`src/rtl/victim_cache_ctrl.sv`:
```
// Victim cache sequencing controller: serves one dcache line miss at a time,
// arbitrating the shared victim cache port and the memory bus.
module victim_cache_ctrl #(
  parameter int DCACHE_LINE_WIDTH = 128,
  parameter int VICTIM_ADDR_BITS  = 28
) (
  input  logic                         clk,
  input  logic                         rst,
  input  logic                         flush_i,
  input  logic                         dcache_miss_req_i,
  input  logic [VICTIM_ADDR_BITS-1:0]  dcache_miss_addr_i,
  input  logic                         dcache_evict_valid_i,
  input  logic                         dcache_evict_dirty_i,
  input  logic [VICTIM_ADDR_BITS-1:0]  dcache_evict_addr_i,
  input  logic [DCACHE_LINE_WIDTH-1:0] dcache_evict_data_i,
  output logic                         dcache_miss_ack_o,
  output logic [DCACHE_LINE_WIDTH-1:0] dcache_fill_data_o,
  output logic                         dcache_fill_src_o,
  output logic                         busy_o,
  output logic [VICTIM_ADDR_BITS-1:0]  victim_addr_o,
  output logic [DCACHE_LINE_WIDTH-1:0] victim_wr_data_o,
  output logic                         victim_wr_en_o,
  output logic                         victim_flush_o,
  input  logic                         victim_hit_i,
  input  logic [DCACHE_LINE_WIDTH-1:0] victim_rd_data_i,
  output logic                         mem_req_o,
  output logic                         mem_we_o,
  output logic [VICTIM_ADDR_BITS-1:0]  mem_addr_o,
  output logic [DCACHE_LINE_WIDTH-1:0] mem_wdata_o,
  input  logic                         mem_ack_i,
  input  logic [DCACHE_LINE_WIDTH-1:0] mem_rdata_i
);

  typedef enum logic [2:0] {IDLE, LOOKUP, WB, MEM_RD, INSERT, RESP} state_t;

  state_t                       state, state_next;
  logic [VICTIM_ADDR_BITS-1:0]  miss_addr;
  logic                         evict_valid;
  logic                         evict_dirty;
  logic [VICTIM_ADDR_BITS-1:0]  evict_addr;
  logic [DCACHE_LINE_WIDTH-1:0] evict_data;
  logic [DCACHE_LINE_WIDTH-1:0] fill_buf;
  logic                         hit_q;
  logic                         flush_pending;
  logic                         flush_fire;
  logic                         accept;

  // A miss request in IDLE wins over a pending flush; the flush waits for the next IDLE.
  assign accept     = (state == IDLE) && dcache_miss_req_i;
  assign flush_fire = (state == IDLE) && flush_pending && !dcache_miss_req_i;

  always_ff @(posedge clk) begin
    if (!rst) begin
      state         <= IDLE;
      miss_addr     <= '0;
      evict_valid   <= 1'b0;
      evict_dirty   <= 1'b0;
      evict_addr    <= '0;
      evict_data    <= '0;
      fill_buf      <= '0;
      hit_q         <= 1'b0;
      flush_pending <= 1'b0;
    end else begin
      state <= state_next;
      if (accept) begin
        miss_addr   <= dcache_miss_addr_i;
        evict_valid <= dcache_evict_valid_i;
        evict_dirty <= dcache_evict_dirty_i;
        evict_addr  <= dcache_evict_addr_i;
        evict_data  <= dcache_evict_data_i;
      end
      if (state == LOOKUP) begin
        hit_q <= victim_hit_i;
        if (victim_hit_i)
          fill_buf <= victim_rd_data_i;
      end
      if (state == MEM_RD && mem_ack_i)
        fill_buf <= mem_rdata_i;
      if (flush_i)
        flush_pending <= 1'b1;
      else if (flush_fire)
        flush_pending <= 1'b0;
    end
  end

  // Outputs decode purely from state so every idle-side bus reads as zero.
  always_comb begin
    state_next         = state;
    busy_o             = (state != IDLE);
    dcache_miss_ack_o  = 1'b0;
    dcache_fill_data_o = '0;
    dcache_fill_src_o  = 1'b0;
    victim_addr_o      = '0;
    victim_wr_data_o   = '0;
    victim_wr_en_o     = 1'b0;
    victim_flush_o     = flush_fire;
    mem_req_o          = 1'b0;
    mem_we_o           = 1'b0;
    mem_addr_o         = '0;
    mem_wdata_o        = '0;
    unique case (state)
      IDLE: begin
        if (dcache_miss_req_i)
          state_next = LOOKUP;
      end
      LOOKUP: begin
        victim_addr_o = miss_addr;
        if (evict_valid && evict_dirty)
          state_next = WB;
        else if (!victim_hit_i)
          state_next = MEM_RD;
        else if (evict_valid)
          state_next = INSERT;
        else
          state_next = RESP;
      end
      WB: begin
        mem_req_o   = 1'b1;
        mem_we_o    = 1'b1;
        mem_addr_o  = evict_addr;
        mem_wdata_o = evict_data;
        if (mem_ack_i)
          state_next = hit_q ? INSERT : MEM_RD;
      end
      MEM_RD: begin
        mem_req_o  = 1'b1;
        mem_addr_o = miss_addr;
        if (mem_ack_i)
          state_next = evict_valid ? INSERT : RESP;
      end
      INSERT: begin
        victim_wr_en_o   = 1'b1;
        victim_addr_o    = evict_addr;
        victim_wr_data_o = evict_data;
        state_next       = RESP;
      end
      RESP: begin
        dcache_miss_ack_o  = 1'b1;
        dcache_fill_data_o = fill_buf;
        dcache_fill_src_o  = hit_q;
        state_next         = IDLE;
      end
      default: state_next = IDLE;
    endcase
  end

endmodule

```
`config.mk`:
```
export PLATFORM = asap7
export DESIGN_NAME = victim_cache_ctrl
export DESIGN_NICKNAME = d
export VERILOG_FILES = /design/src/rtl/victim_cache_ctrl.sv
export SDC_FILE = /design/constraint.sdc
export NUM_CORES = 1
export LEC_CHECK = 0
export BUFFER_PORTS_ARGS = -buffer_cell BUFx4_ASAP7_75t_R
export CAP_MARGIN = 10
export CORE_AREA = 1 1 29.8 30
export CORNER = BC
export CTS_BUF_LIST = BUFx16f_ASAP7_75t_R
export DETAILED_ROUTE_END_ITERATION = 7
export DIE_AREA = 0 0 30.8 31
export PLACE_DENSITY = 0.64
export SYNTH_ARGS = -nofsm -noshare
export SYNTH_HDL_FRONTEND = slang
export SYNTH_SLANG_ARGS = --single-unit
```
`constraint.sdc`:
```
# times in ps, capacitances in fF
create_clock -name clk -period 370 [get_ports clk]
set_input_delay 74 -clock clk [delete_from_list [all_inputs] [get_ports clk]]
set_output_delay 74 -clock clk [all_outputs]
set_load 1 [all_outputs]
```
==> metrics.txt <==
cells after synthesis=1941; CP Launch Type=flop; Inserted Clock Buffers=19; hpwl dp=7414 um; crit path from=state[2]$_SDFFE_PN0P_; sw frac=0.3238; Worst EP arrival=284 ps; wire length per cell=3.223 um; Leakage Power=0.2199 uW; H-tree Lvls=1; RSZ-0062 raised after global routing=false; Die Y-Extent=31 um; worst hold stages=3; commonest non-fill, non-tap cell in the layout=BUFx4; Worst-Margin Slew=179.6 ps; starting DRC count in detailed routing=557; Max-Cap Viols=0; Reg clk slew, reported paths=18 ps; # hold bufs at CTS=0; number of fill cells=3854; number of vias per cell=7.579; clock latency on the worst-skew pair=60 ps; Slew Viols, Final=0; fin cells=2976; Die X=30.80 um; XOR/XNOR Fraction of Synth Area=0; Slowest cell on crit path=DFFHQNx1; Fmax achieved=2791 MHz; share of cells above drive strength 1=0.4952; clock sinks=319; final WL=9591 um; Mapped Nets=2389; area grow syn2layout=36.90%; Adder-Cell Fraction of Synth Area=0; grt total ovfl=0; global-route wire length before repair=13440 um; Seq/Total Area, Yosys=0.3650; setup violators final=0; crit-path cells=INVx1, OR3x4, BUFx6f, NOR2x1, BUFx4; Crit Path Category=reg2out; share of total power in sequential cells=0.450; Most Crowded Layer GR=M2; Longest Clk Path Bufs=3; clock skew=6.578 ps; reg2reg start=state[0]$_SDFFE_PN0P_; # diodes=0; number of failing hold endpoints at the final stage=0; most frequent cells in the layout=BUFx4 (894), NOR2x1 (388), OA211x2 (330), DFFHQNx1 (318), NAND2x1 (304); vias in the first global route=20640; port bufs=894; crit path time final=358.3 ps; Final #Nets=3145; Worst R2R Setup Slack=78 ps; crit path capture type=primary output; R2R cell count=5; GR Layer Usage M3=0.2057; DP Cell Count=2942; total track usage=0.1145; clk root buf=BUFx16f; r2r endpoint=fill_buf[94]$_SDFFE_PN0P_; Setup TNS=0 ps; Sw Pwr=1379 uW; post-synth top area cell=DFFHQNx1; FF+latch count, synth=319; TritonCTS clock tree=done; IO Count=895; run status=complete, no violations; Hold Crit Class=in2reg; simple-gate share of the synthesized area=0.2439; Antenna Nets Post-Route=0; Synth top area share=0.3650; DRC viols=0; YS warnings=1; Placer Congestion=0.6347; period utilisation layout=0.9683; CP required=296 ps; largest stage delay on the critical path=57 ps; Synth area leaders=DFFHQNx1 (37%), OA211x2 (15%), NOR2x1 (13%); Via Count=22560; Core Footprint=830.0 um^2; num rows=107; Slew headroom=0.4387; Cell Pwr Density=12210 nW/um^2; main combinational cell family by area after synthesis=compound AO/OA/AOI/OAI gates; compound-gate portion of the synthesized area=0.2897; Avg Cell Area, Syn=0.1313 um^2; Cell variety after synth=27; CP max FO=36; worst setup path end=mem_wdata_o[86]; final core occ=0.4204; peak supply drop=4.350 mV; largest net degree at the start of global routing=89; P_int=2880 uW; full die area=954.8 um^2; Logic pwr share=0.304; clock share of power=0.245; grt M2 use=0.2451; Mapped Area=254.8 um^2; Starting Density=0.3071; drt pass-1 iters=5; routing usage on M4=0.06763
-- Yosys cell counts --
library cell and number:
INVx2 1, OA21x2 16, BUFx12f 10, BUFx4f 3, AND4x1 1, OA211x2 330, AOI21x1 15, AOI221x1 113
OR3x1 4, AO221x1 2, OR2x2 2, BUFx6f 17, BUFx2 146, AND3x1 2, DFFHQNx1 319, AO21x2 1
OAI22x1 28, NAND2x1 305, AO21x1 29, NOR2x1 388, NAND2x2 1, AND2x2 5, BUFx3 35, INVx1 150
AO32x1 16, AND2x4 1, INVx3 1
-- registers in the layout, indices dropped and copies added (netlist names) --
signal,flops
evict_data,128
fill_buf,128
evict_addr,28
miss_addr,28
state,3
evict_dirty,1
evict_valid,1
flush_pending,1
hit_q,1
-- cells by family (layout without fill, tap and decap cells) --
family,Yosys count,in the layout
flops,319,319
buf+inv,363,1130
compound gates,550,550
simple gates,709,709
-- worst max-delay path: cells and delay by family (launching register included) --
family,cells,cell delay [ps]
simple gates,2,64
buf+inv,3,69
flops,1,57
-- stage by stage --
| stage | hold slack, ps | power [uW] | setup slack (ps) | instance area (um^2) |
|---|---|---|---|---|
| after floorplan | 42.36 | 2877 | 136.7 | 254.8 |
| after global placement | 43.76 | 3227 | 80.14 | 341.0 |
| after detailed placement | 43.35 | 3235 | 78.45 | 341.0 |
| after CTS | 26.60 | 4261 | 6.850 | 348.7 |
| after global routing | 30.64 | 4372 | 2.306 | 348.9 |
| final | 35.95 | 4259 | 11.72 | 348.9 |
-- layer usage --
layer	share of wire	vias up	wire length (um)
M7	0	-	0
M2	0.36	11980	3459
M3	0.42	1915	4031
M1	-	8159	-
M5	0.072	4	686
M4	0.15	497	1405
M6	0.00083	0	8
-- cell type report --
cell class / instances / area [um^2] / share of cell area
sequential: 319 / 93.04 / 0.2667
timing repair buffer: 946 / 97.48 / 0.2794
tap: 268 / 7.815 / 0.02240
multi-input combinational: 1259 / 136.2 / 0.3903
clock buffer: 22 / 7.057 / 0.02023
clock inverter: 10 / 0.6124 / 0.001755
inverter: 152 / 6.721 / 0.01927
-- how the worst min path moves through the flow --
stage / to / slack [ps] / start
floorplan: fill_buf[0]$_SDFFE_PN0P_ / 42 / fill_buf[0]$_SDFFE_PN0P_
global placement: fill_buf[12]$_SDFFE_PN0P_ / 44 / fill_buf[12]$_SDFFE_PN0P_
detailed placement: fill_buf[88]$_SDFFE_PN0P_ / 43 / fill_buf[88]$_SDFFE_PN0P_
CTS: evict_data[5]$_SDFFE_PN0P_ / 27 / dcache_evict_data_i[5]
global route: fill_buf[28]$_SDFFE_PN0P_ / 31 / mem_rdata_i[28]
finish: fill_buf[28]$_SDFFE_PN0P_ / 36 / mem_rdata_i[28]
-- power groups by stage --
stage / logic, uW / clock network, uW / registers [uW]
finish: 1300 / 1040 / 1920
global route: 1350 / 1100 / 1930
CTS: 1280 / 1060 / 1920
detailed placement: 1270 / 0 / 1960
global placement: 1270 / 0 / 1960
floorplan: 967 / 0 / 1910
-- repair_timing --
action	CTS	global route
setup endpoints to repair	0	61
setup buffers	0	2
gates resized for setup	0	0
No activity file was read; power rests on OpenSTA's default activity.
